[src/rtl/decrypt_sequencer.sv]
// decrypt_sequencer: feeds the decrypt dot-product stage from a local LWE key
// register file and a valid/ready ciphertext stream, then captures the result.
// Ports: key write port (sk_wr_*), ciphertext stream (ct_*), decrypt drive
// (secretkey_entry/ciphertext_entry/row), decrypt result (result_in),
// plaintext pulse (pt_valid/pt_data), busy.
module decrypt_sequencer #(
  parameter int PLAINTEXT_WIDTH  = 6,
  parameter int CIPHERTEXT_WIDTH = 10,
  parameter int DIMENSION        = 10,
  parameter int ADDR_WIDTH       = 4
) (
  input  logic                               clk,
  input  logic                               rst_n,
  input  logic                               sk_wr_en,
  input  logic [ADDR_WIDTH-1:0]              sk_wr_addr,
  input  logic [CIPHERTEXT_WIDTH-1:0]        sk_wr_data,
  input  logic                               ct_valid,
  output logic                               ct_ready,
  input  logic signed [CIPHERTEXT_WIDTH-1:0] ct_data,
  output logic [CIPHERTEXT_WIDTH-1:0]        secretkey_entry,
  output logic signed [CIPHERTEXT_WIDTH-1:0] ciphertext_entry,
  output logic [DIMENSION:0]                 row,
  input  logic [PLAINTEXT_WIDTH-1:0]         result_in,
  output logic                               pt_valid,
  output logic [PLAINTEXT_WIDTH-1:0]         pt_data,
  output logic                               busy
);

  localparam int CNT_W = ADDR_WIDTH + 1;
  localparam int ROW_W = DIMENSION + 1;
  localparam int KEY_N = 1 << ADDR_WIDTH;

  localparam logic [1:0] S_IDLE    = 2'd0;
  localparam logic [1:0] S_STREAM  = 2'd1;
  localparam logic [1:0] S_DRAIN   = 2'd2;
  localparam logic [1:0] S_CAPTURE = 2'd3;

  localparam logic [CNT_W-1:0] CNT_ONE = CNT_W'(1);
  localparam logic [CNT_W-1:0] CNT_DIM = CNT_W'(DIMENSION);

  // Key file is sized to the full address space so the beat counter can index
  // it directly; entries at or above DIMENSION are never written.
  logic [CIPHERTEXT_WIDTH-1:0] key [KEY_N];

  logic [1:0]       state;
  logic [CNT_W-1:0] count;   // beats accepted so far in the current vector
  logic [CNT_W-1:0] next_k;  // index (1-based) of the beat being accepted
  logic             accept;
  logic             key_we;

  // A key write in the same cycle always blocks the stream, so a write and a
  // beat never land on the same edge.
  assign ct_ready = ((state == S_IDLE) || (state == S_STREAM)) && !sk_wr_en;
  assign accept   = ct_valid && ct_ready;
  assign next_k   = count + CNT_ONE;
  assign busy     = (state != S_IDLE);
  assign key_we   = sk_wr_en && (state == S_IDLE) &&
                    ({1'b0, sk_wr_addr} < CNT_DIM);

  always_ff @(posedge clk or negedge rst_n) begin
    if (!rst_n) begin
      for (int i = 0; i < KEY_N; i++) begin
        key[i] <= '0;
      end
    end else if (key_we) begin
      key[sk_wr_addr] <= sk_wr_data;
    end
  end

  always_ff @(posedge clk or negedge rst_n) begin
    if (!rst_n) begin
      state            <= S_IDLE;
      count            <= '0;
      secretkey_entry  <= '0;
      ciphertext_entry <= '0;
      row              <= '0;
      pt_valid         <= 1'b0;
      pt_data          <= '0;
    end else begin
      pt_valid <= 1'b0;
      case (state)
        S_IDLE: begin
          // row=0 here keeps decrypt's accumulator cleared, including at the
          // edge that accepts the first beat.
          secretkey_entry  <= '0;
          ciphertext_entry <= '0;
          row              <= '0;
          count            <= '0;
          if (accept) begin
            ciphertext_entry <= ct_data;
            secretkey_entry  <= key[count[ADDR_WIDTH-1:0]];
            row              <= ROW_W'(next_k);
            count            <= next_k;
            state            <= (next_k == CNT_DIM) ? S_DRAIN : S_STREAM;
          end
        end
        S_STREAM: begin
          if (accept) begin
            ciphertext_entry <= ct_data;
            secretkey_entry  <= key[count[ADDR_WIDTH-1:0]];
            row              <= ROW_W'(next_k);
            count            <= next_k;
            if (next_k == CNT_DIM) begin
              state <= S_DRAIN;
            end
          end else begin
            // Bubble: zero product leaves the accumulator untouched while
            // row holds its non-zero value.
            secretkey_entry  <= '0;
            ciphertext_entry <= '0;
          end
        end
        S_DRAIN: begin
          // decrypt accumulates the final beat during this cycle.
          secretkey_entry  <= '0;
          ciphertext_entry <= '0;
          state            <= S_CAPTURE;
        end
        S_CAPTURE: begin
          pt_data          <= result_in;
          pt_valid         <= 1'b1;
          secretkey_entry  <= '0;
          ciphertext_entry <= '0;
          row              <= '0;
          count            <= '0;
          state            <= S_IDLE;
        end
        default: begin
          state <= S_IDLE;
        end
      endcase
    end
  end

endmodule

[config.mk]
export PLATFORM = ihp-sg13g2
export DESIGN_NAME = decrypt_sequencer
export DESIGN_NICKNAME = d
export VERILOG_FILES = /design/src/rtl/decrypt_sequencer.sv
export SDC_FILE = /design/constraint.sdc
export NUM_CORES = 1
export LEC_CHECK = 0
export BUFFER_PORTS_ARGS = -buffer_cell sg13g2_buf_2
export CAP_MARGIN = 20
export CORE_MARGIN = 20
export CORE_UTILIZATION = 55
export CTS_BUF_LIST = sg13g2_buf_2
export DETAILED_ROUTE_END_ITERATION = 12
export GPL_ROUTABILITY_DRIVEN = 0
export GPL_TIMING_DRIVEN = 1
export PLACE_DENSITY = 0.81
export SETUP_SLACK_MARGIN = 0.2
export SLEW_MARGIN = 20
export SYNTH_ARGS = -nofsm -noshare
export SYNTH_HDL_FRONTEND = slang
export SYNTH_SLANG_ARGS = --single-unit
[constraint.sdc]
create_clock -name clk -period 1.3 [get_ports clk]
set_input_delay 0.26 -clock clk [delete_from_list [all_inputs] [get_ports clk]]
set_output_delay 0.26 -clock clk [all_outputs]
set_load 0.05 [all_outputs]
==> flow_metrics.env, run 1 <==
export IMPL_status="complete, but fails checks"
export IMPL_violations="max-fanout violations"
export IMPL_grt_first_pass_wirelength_um=32800
export IMPL_clock_skew_ps=20.9
export IMPL_fin_tns_setup_ps=0
export IMPL_synth_ff_type="dfrbpq_1"
export IMPL_die_w_um=182
export IMPL_slowest_stage="dfrbpq_2"
export IMPL_max_cap_viol_count=0
export IMPL_io_buffers=67
export IMPL_antenna_found_initial=0
export IMPL_diodes=0
export IMPL_worst_slack_ps=73.7
export IMPL_nets=702
export IMPL_cts_made_buffers=49
export IMPL_drive_gt1_share_pct=28.5
export IMPL_fmax_mhz=815
export IMPL_period_needed_ps=1230
export IMPL_synth_seq_area_share_pct=59.5
export IMPL_path_cells="or2_2, nor4_2, buf_4, buf_1, nand2_2, buf_8, mux2_1"
export IMPL_hpwlAfterDp_um=14900
export IMPL_die_y_um=182
export IMPL_crit_arrival_ps=1520
export IMPL_syn_inst=456
export IMPL_yosys_cell_count_top_type="dfrbpq_1"
export IMPL_n_fill_cell=701
export IMPL_grt_pass1_vias=4395
export IMPL_ys_seq_elements=134
export IMPL_area_delta_synth_final_pct=24.7
export IMPL_dr_total_vias=4433
export IMPL_root_buffer="buf_2"
export IMPL_cts_path_max_buffers=3
export IMPL_htreeDepth=5
export IMPL_finalSetupViolCount=0
export IMPL_yosys_top_cells_count="dfrbpq_1 (134), mux2_1 (133), nand2_1 (24)"
export IMPL_fin_hold_ws_ps=51.1
export IMPL_p_leak_nw=476
export IMPL_max_stage_delay_ps=200
export IMPL_drv_slew=0
export IMPL_cp_start_kind="register"
export IMPL_worstPathRequired_ps=1590
export IMPL_criticalPathCategory="register to register"
export IMPL_cellPowerDensity_nw_per_um2=869
export IMPL_drv_fanout=1
export IMPL_hold_viol_final=0
export IMPL_clkLatencyLatePin_ps=430
export IMPL_grt_max_degree=17
export IMPL_ys_types=29
export IMPL_crit_path_end_kind="register"
export IMPL_hold_path_class="input pin to register"
export IMPL_cts_sinks=134
export IMPL_fin_util_pct=71.6
export IMPL_crit_path_max_fanout=5
export IMPL_yosys_area_top_type="dfrbpq_1"
export IMPL_initial_core_util_pct=57.4
export IMPL_power_total_mw=12.0
export IMPL_core_area_um2=19200
export IMPL_synth_top_cell_area_share_pct=59.5
export IMPL_timing_slew_headroom_pct=90.6
export IMPL_dieArea_um2=33000
export IMPL_pre_cts_ws_ps=31.1
export IMPL_netlist_area_um2=11000
export IMPL_avgViaCountPerCell=6.59
export IMPL_yosys_warnings=1
export IMPL_io_pins=74
export IMPL_drtAntennaViolNets=0
export IMPL_drc=0
export IMPL_cts_tree="done"
export IMPL_rows=36
export IMPL_grt_usage_pct=8.83
export IMPL_tightestPinTransition_ps=236
export IMPL_rsz0062_at_grt="true"
export IMPL_grt_overflow_total=0
export IMPL_vdd_drop_max_mv=8.72
export IMPL_num_tap_cells=0
export IMPL_clkSlewWorstSetupHoldPaths_ps=70
export IMPL_synth_area_leaders="dfrbpq_1 (60%), mux2_1 (22%), mux4_1 (3.5%)"
export IMPL_wl_per_cell_um=35.1
export IMPL_drt_initial_drc_count=308
export IMPL_routed_wirelength_um=23600
export IMPL_firstDrtPassIters=4
export IMPL_period_share_pct=94.3
export IMPL_avgSynthCellArea_um2=24.2
timing repair:
action	4_1_cts	5_1_grt
setup endpoints to repair	108	130
setup buffers	15	18
gates resized for setup	61	54
pin swaps	8	17
hold buffers	10	11
hold endpoints to repair	10	15
cells by family after synthesis:
family / synth area share (%)
buffers and inverters: 4.75
xor gates and xnor gates: 0.395
muxes: 25.3
and+or+nand+nor: 7.57
DFF: 59.5
other: 0.0658
AOI/OAI and AO/OA: 2.35
flip-flops by register name, summed over array words and instances (netlist names):
signal / flops
key: 100
ciphertext_entry: 10
secretkey_entry: 10
pt_data: 6
row: 5
state: 2
pt_valid: 1
path summary, 6_finish.rpt:
| kind | startpoint | to | slack, ps | cells past startpoint |
|---|---|---|---|---|
| setup / recovery | state[0] | key[153] | 70 | 7 |
| hold / removal | result_in[1] | pt_data[1] | 50 | 2 |
| setup reg to reg | state[0] | key[153] | 70 | 7 |
| hold reg to reg | key[81] | key[81] | 320 | 1 |
| max in group asynchronous | rst_n | secretkey_entry[2] | 730 | 3 |
| min in group asynchronous | rst_n | pt_data[2] | 170 | 2 |
cells in the final DEF (no fill, tap or decap), drive strengths merged, types with 5 or more instances in the layout:
cell | netlist | final
buf | 44 | 229
dfrbpq | 134 | 134
mux2 | 133 | 133
nand2 | 24 | 24
dlygate4sd3 | 0 | 21
inv | 14 | 20
or2 | 16 | 16
nor2 | 13 | 13
and2 | 12 | 12
o21ai | 10 | 10
mux4 | 10 | 10
a221oi | 7 | 7
nand3 | 7 | 7
a21oi | 6 | 6
tielo | 1 | 6
nand4 | 5 | 5
where the power goes:
group          total, mW  internal [mW]  switching [mW]
clock               1.81          0.768            1.05
sequential          6.95           6.64           0.303
combinational       3.19           1.93            1.26
total               12.0           9.34            2.61
through the flow:
stage / instances / cell area, um^2
6_report: 673 / 13700
3_3_place_gp: 563 / 11900
5_1_grt: 673 / 13700
4_1_cts: 644 / 13000
3_5_place_dp: 563 / 11900
2_1_floorplan: 461 / 11100
worst max-delay path, delay by kind of cell, from the launching register on:
kind                   cells  cell delay (ps)
flip-flops                 1              200
AND/OR/NAND/NOR            3              400
multiplexers               1              140
buffers and inverters      3              360
metal layers:
metal	GRT usage (%)	wire length (um)
Metal5	0	25
Metal4	0.460	959
Metal2	21.9	12200
Metal3	14.0	10400
layout make-up:
cell class | count | area (um^2) | area share (%)
flip-flops and latches | 134 | 6580 | 47.8
tie cells | 6 | 43.5 | 0.317
inverters | 14 | 78.0 | 0.567
repair buffers | 200 | 2590 | 18.9
clock buffers | 50 | 454 | 3.30
multi-input cells | 263 | 3970 | 28.9
clock inverters | 6 | 32.7 | 0.238
No activity file was read; power rests on OpenSTA's default activity.
==> run 2, diff against run 1 <==
--- a/config.mk
+++ b/config.mk
@@ -11,4 +11,5 @@
 export CORE_UTILIZATION = 55
 export CTS_BUF_LIST = sg13g2_buf_2
+export CTS_CLUSTER_DIAMETER = 120
 export DETAILED_ROUTE_END_ITERATION = 12
 export GPL_ROUTABILITY_DRIVEN = 0
==> constraint.sdc (replaced) <==
create_clock -name clk -period 1.3 [get_ports clk]
set_input_delay 0 -clock clk [delete_from_list [all_inputs] [get_ports clk]]
set_output_delay 0 -clock clk [all_outputs]
set_load 0.05 [all_outputs]
==> run 2 against run 1 <==
The run still ends with max-fanout violations unresolved. Sequential cell count stayed put. Sequential power hardly changed. Critical path depth is 1 lower. Total power is 4.6% lower. Routed wire length is 2.9% lower. Clock power hardly changed. Register-to-register slack better by 30 ps. Clock skew hardly changed. Clock-buffer cell count is 1 higher. First-iteration DRC count is 11% lower. Worst hold slack better by 46 ps. Critical endpoint is now key[65].
==> flow_metrics.env, run 2 (synthesis results as in run 1) <==
export IMPL_rows=36
export IMPL_max_cap_viol_count=0
export IMPL_initial_core_util_pct=57.4
export IMPL_p_leak_nw=472
export IMPL_grt_overflow_total=0
export IMPL_clkSlewWorstSetupHoldPaths_ps=60
export IMPL_largest_reg_flops=100
export IMPL_io_buffers=67
export IMPL_final_cell_mix="mux2_1 (133), buf_2 (131), dfrbpq_1 (129)"
export IMPL_criticalPathCategory="register to register"
export IMPL_dr_total_vias=4367
export IMPL_crit_family="simple AND/OR/NAND/NOR gates"
export IMPL_dr_wl_metal4_um=1450
export IMPL_routed_wirelength_um=23000
export IMPL_firstDrtPassIters=4
export IMPL_fin_tns_setup_ps=0
export IMPL_diodes=0
export IMPL_fin_util_pct=70.0
export IMPL_drc=0
export IMPL_period_share_pct=92.2
export IMPL_vdd_drop_max_mv=7.80
export IMPL_grt_first_pass_wirelength_um=33700
export IMPL_cts_made_buffers=49
export IMPL_grt_usage_pct=9.07
export IMPL_clock_skew_ps=20.9
export IMPL_dieArea_um2=33000
export IMPL_root_buffer="buf_2"
export IMPL_finalSetupViolCount=0
export IMPL_cts_tree="done"
export IMPL_hold_path_class="input pin to register"
export IMPL_num_tap_cells=0
export IMPL_timing_slew_headroom_pct=90.5
export IMPL_max_stage_delay_ps=220
export IMPL_die_y_um=182
export IMPL_core_area_um2=19200
export IMPL_wl_metal3_um=10000
export IMPL_period_needed_ps=1200
export IMPL_tightestPinTransition_ps=239
export IMPL_top_register="key"
export IMPL_nets=703
export IMPL_crit_path_end_kind="register"
export IMPL_worstPathRequired_ps=1610
export IMPL_cts_sinks=134
export IMPL_violations="max-fanout violations"
export IMPL_drtAntennaViolNets=0
export IMPL_wl_metal2_um=11400
export IMPL_largest_registers="key: 100 flops, ciphertext_entry: 10 flops, secretkey_entry: 10 flops"
export IMPL_top_layer_used="Metal5"
export IMPL_drive_gt1_share_pct=26.2
export IMPL_area_delta_synth_final_pct=21.8
export IMPL_status="complete, but fails checks"
export IMPL_crit_arrival_ps=1510
export IMPL_cp_start_kind="register"
export IMPL_critPathBufInv=2
export IMPL_io_pins=74
export IMPL_cellPowerDensity_nw_per_um2=849
export IMPL_cts_path_max_buffers=3
export IMPL_fmax_mhz=834
export IMPL_antenna_found_initial=0
export IMPL_layout_commonest_cell="mux2_1"
export IMPL_hold_viol_final=0
export IMPL_clkLatencyLatePin_ps=440
export IMPL_slowest_stage="and4_1"
export IMPL_wl_per_cell_um=34.0
export IMPL_n_fill_cell=773
export IMPL_grt_max_degree=17
export IMPL_grt_pass1_vias=4520
export IMPL_drt_initial_drc_count=274
export IMPL_rsz0062_at_grt="true"
export IMPL_hpwlAfterDp_um=15100
export IMPL_drv_fanout=1
export IMPL_crit_path_max_fanout=4
export IMPL_drv_slew=0
export IMPL_avgViaCountPerCell=6.47
export IMPL_path_cells="or2_2, buf_1, nor3_2, and4_1, buf_4, mux2_1"
export IMPL_die_w_um=182
export IMPL_htreeDepth=5
-- run 2: final timing paths --
kind	slack, ps	cells after the start	startpoint	to
worst max-delay path	100	6	state[0]	key[65]
worst min-delay path	100	3	ct_data[0]	ciphertext_entry[0]
worst max register to register	100	6	state[0]	key[65]
worst min register to register	320	1	key[137]	key[137]
max in group asynchronous	590	4	rst_n	pt_data[1]
min in group asynchronous	310	3	rst_n	key[114]
-- run 2: power by group --
part           total [mW]  switching, mW  internal, mW
sequential           6.95          0.304          6.65
clock                1.83           1.04         0.782
combinational        2.63           1.13          1.51
-- run 2: repair_timing --
item | CTS | global route
setup buffers | 7 | 14
hold buffers | 30 | 4
pin swaps | 5 | 7
resized for setup | 43 | 28
endpoints found under the setup margin | 111 | 120
hold endpoints to repair | 140 | 21
-- run 2: cell type report --
class,instances,area [um^2],share of cell area (%)
Clock buffer,51,463,3.44
Clock inverter,6,32.7,0.243
Inverter,14,78.0,0.581
Multi-Input combinational cell,263,3960,29.5
Sequential cell,134,6570,48.9
Tie cell,6,43.5,0.324
Timing Repair Buffer,201,2280,17.0
-- run 2: metrics by stage --
step                      total power [mW]  instance area [um^2]  std cells  setup WS (ps)  hold WS (ps)
after global placement                9.36                 11900        563            103           152
after global routing                  11.8                 13400        675           39.0          28.7
after detailed placement              9.43                 11900        563           47.6           151
after CTS                             11.3                 13100        657            136         0.281
final                                 11.4                 13400        675            102          97.1
after floorplan                       8.82                 11100        461            223          78.4
-- run 2: layer usage --
metal / track usage, % / up-vias
Metal3: 14.4 / 170
Metal2: 22.1 / 2073
Metal4: 0.716 / 6
Metal5: 0 / -
Metal1: - / 2118
-- run 2: worst register-to-register path, stage by stage (launching register included) --
cell	delay, ps
dfrbpq_2	200
or2_2	160
buf_1	90
nor3_2	110
and4_1	220
buf_4	140
mux2_1	160
==> run 3, diff against run 2 <==
- clock period: 1.3 -> 1.5 ns (I/O delays scaled with it)
==> run 3 against run 2 <==
The flow still finishes with violations (max-fanout violations). Total power decreased by 15%. Sequential power shrank 14%. Sequential cell count unchanged. Worst setup slack gained 95 ps. Clock-buffer cell count down 2. Cell count fell by 3.4%. Final area is 3.5% lower. Register-to-register slack better by 90 ps.
==> flow_metrics.env, run 3 (synthesis results as in run 1) <==
export IMPL_status="complete, but fails checks"
export IMPL_violations="max-fanout violations"
export IMPL_dieArea_um2=33000
export IMPL_post_dp_cell_area_um2=11800
export IMPL_busiest_layer="Metal2"
export IMPL_die_y_um=182
export IMPL_htreeDepth=5
export IMPL_crit_path_frequent_cell="buf_2"
export IMPL_pre_cts_ws_ps=184
export IMPL_firstDrtPassIters=4
export IMPL_top_register="key"
export IMPL_grt_metal3_usage_pct=14.7
export IMPL_drc=0
export IMPL_fin_tns_setup_ps=0
export IMPL_worst_slack_ps=196
export IMPL_wl_per_cell_um=32.8
export IMPL_cts_tree="done"
export IMPL_grt_usage_pct=8.81
export IMPL_cellPowerDensity_nw_per_um2=752
export IMPL_period_share_pct=86.9
export IMPL_rsz0062_at_grt="true"
export IMPL_grt_overflow_total=0
export IMPL_n_fill_cell=823
export IMPL_critPathBufInv=2
export IMPL_hold_viol_final=0
export IMPL_drv_fanout=1
export IMPL_num_tap_cells=0
export IMPL_criticalPathCategory="register to register"
export IMPL_final_cells=652
export IMPL_crit_arrival_ps=1590
export IMPL_crit_path_end_kind="register"
export IMPL_vdd_drop_max_mv=7.30
export IMPL_avgViaCountPerCell=6.35
export IMPL_fin_util_pct=67.5
export IMPL_io_pins=74
export IMPL_hold_path_class="input pin to register"
export IMPL_metal2_usage_pct=21.2
export IMPL_antenna_found_initial=0
export IMPL_nets=682
export IMPL_period_needed_ps=1300
export IMPL_max_stage_delay_ps=210
export IMPL_dr_total_vias=4143
export IMPL_crit_path_max_fanout=5
export IMPL_grt_max_degree=17
export IMPL_worstPathRequired_ps=1790
export IMPL_dp_cells=559
export IMPL_crit_family="simple AND/OR/NAND/NOR gates"
export IMPL_final_cell_mix="mux2_1 (133), dfrbpq_1 (133), buf_2 (126)"
export IMPL_grt_pass1_vias=4575
export IMPL_fin_area_um2=13000
export IMPL_path_cells="or2_2, nor4_2, buf_2, nand3_1, buf_2, mux2_1"
export IMPL_io_buffers=67
export IMPL_timing_slew_headroom_pct=87.7
export IMPL_cts_sinks=134
export IMPL_area_delta_synth_final_pct=17.6
export IMPL_cp_start_kind="register"
export IMPL_tightestPinTransition_ps=308
export IMPL_drv_slew=0
export IMPL_p_leak_nw=486
export IMPL_drtAntennaViolNets=0
export IMPL_finalSetupViolCount=0
export IMPL_cts_path_max_buffers=3
export IMPL_slowest_stage="dfrbpq_2"
export IMPL_initial_core_util_pct=57.4
export IMPL_drt_initial_drc_count=259
export IMPL_clock_skew_ps=30.4
export IMPL_clkSlewWorstSetupHoldPaths_ps=50
export IMPL_hpwlAfterDp_um=15000
export IMPL_largest_reg_flops=100
export IMPL_drive_gt1_share_pct=21.8
export IMPL_fmax_mhz=767
export IMPL_fin_hold_ws_ps=126
export IMPL_root_buffer="buf_2"
export IMPL_cts_made_buffers=49
export IMPL_die_w_um=182
export IMPL_ff_latch_area_um2=6570
export IMPL_multi_input_area_um2=3940
export IMPL_max_cap_viol_count=0
export IMPL_rows=36
export IMPL_routed_wirelength_um=21400
export IMPL_diodes=0
export IMPL_power_total_mw=9.74
export IMPL_grt_first_pass_wirelength_um=32900
export IMPL_largest_registers="key: 100 flops, ciphertext_entry: 10 flops, secretkey_entry: 10 flops"
export IMPL_core_area_um2=19200
export IMPL_metal4_usage_pct=0
export IMPL_clkLatencyLatePin_ps=430
run 3: cell types whose count changed in the layout (fill, tap and decap cells not counted), moves of 4 or more:
cell,delta
buf_2,-5
buf_4,-8
buf_8,-11
dfrbpq_1,+4
dfrbpq_2,-4
nand2_1,+5
nand2_2,-5
run 3: worst register-to-register path: stages (launching register included):
cell and delay (ps):
dfrbpq_2 210, or2_2 170, nor4_2 210, buf_2 140, nand3_1 150, buf_2 150, mux2_1 140
run 3: repair_timing:
item	CTS	global route
endpoints found under the hold margin	139	0
setup buffers	0	3
hold buffers	35	0
endpoints found under the setup margin	19	46
gates resized for setup	3	12
pin swaps	0	1
run 3: area by class of cell:
type                    count  share of cell area [%]
multi-input cells         263                    30.4
inverters                  14                   0.588
flip-flops and latches    134                    50.7
tie cells                   6                   0.336
clock inverters             6                   0.252
clock buffers              49                    3.43
repair buffers            180                    14.3
run 3: power breakdown:
| group | switching [mW] | internal (mW) |
|---|---|---|
| Combinational | 0.958 | 1.25 |
| Sequential | 0.251 | 5.75 |
| Clock | 0.882 | 0.652 |
| Total | 2.09 | 7.65 |
run 3: final timing paths:
check                      cells past startpoint       start  slack [ps]                   to
setup / recovery                               6    state[1]         200             key[120]
hold reg to reg                                1     key[78]         320              key[78]
setup reg to reg                               6    state[1]         200             key[120]
min in group asynchronous                      3       rst_n         340             key[112]
hold / removal                                 3  ct_data[1]         130  ciphertext_entry[1]
max in group asynchronous                      5       rst_n         720             key[119]
run 3: routing by layer:
metal	part of all wire [%]	routed length, um
Metal5	0	0
Metal4	2.4	516
Metal3	47	10000
Metal2	51	10900
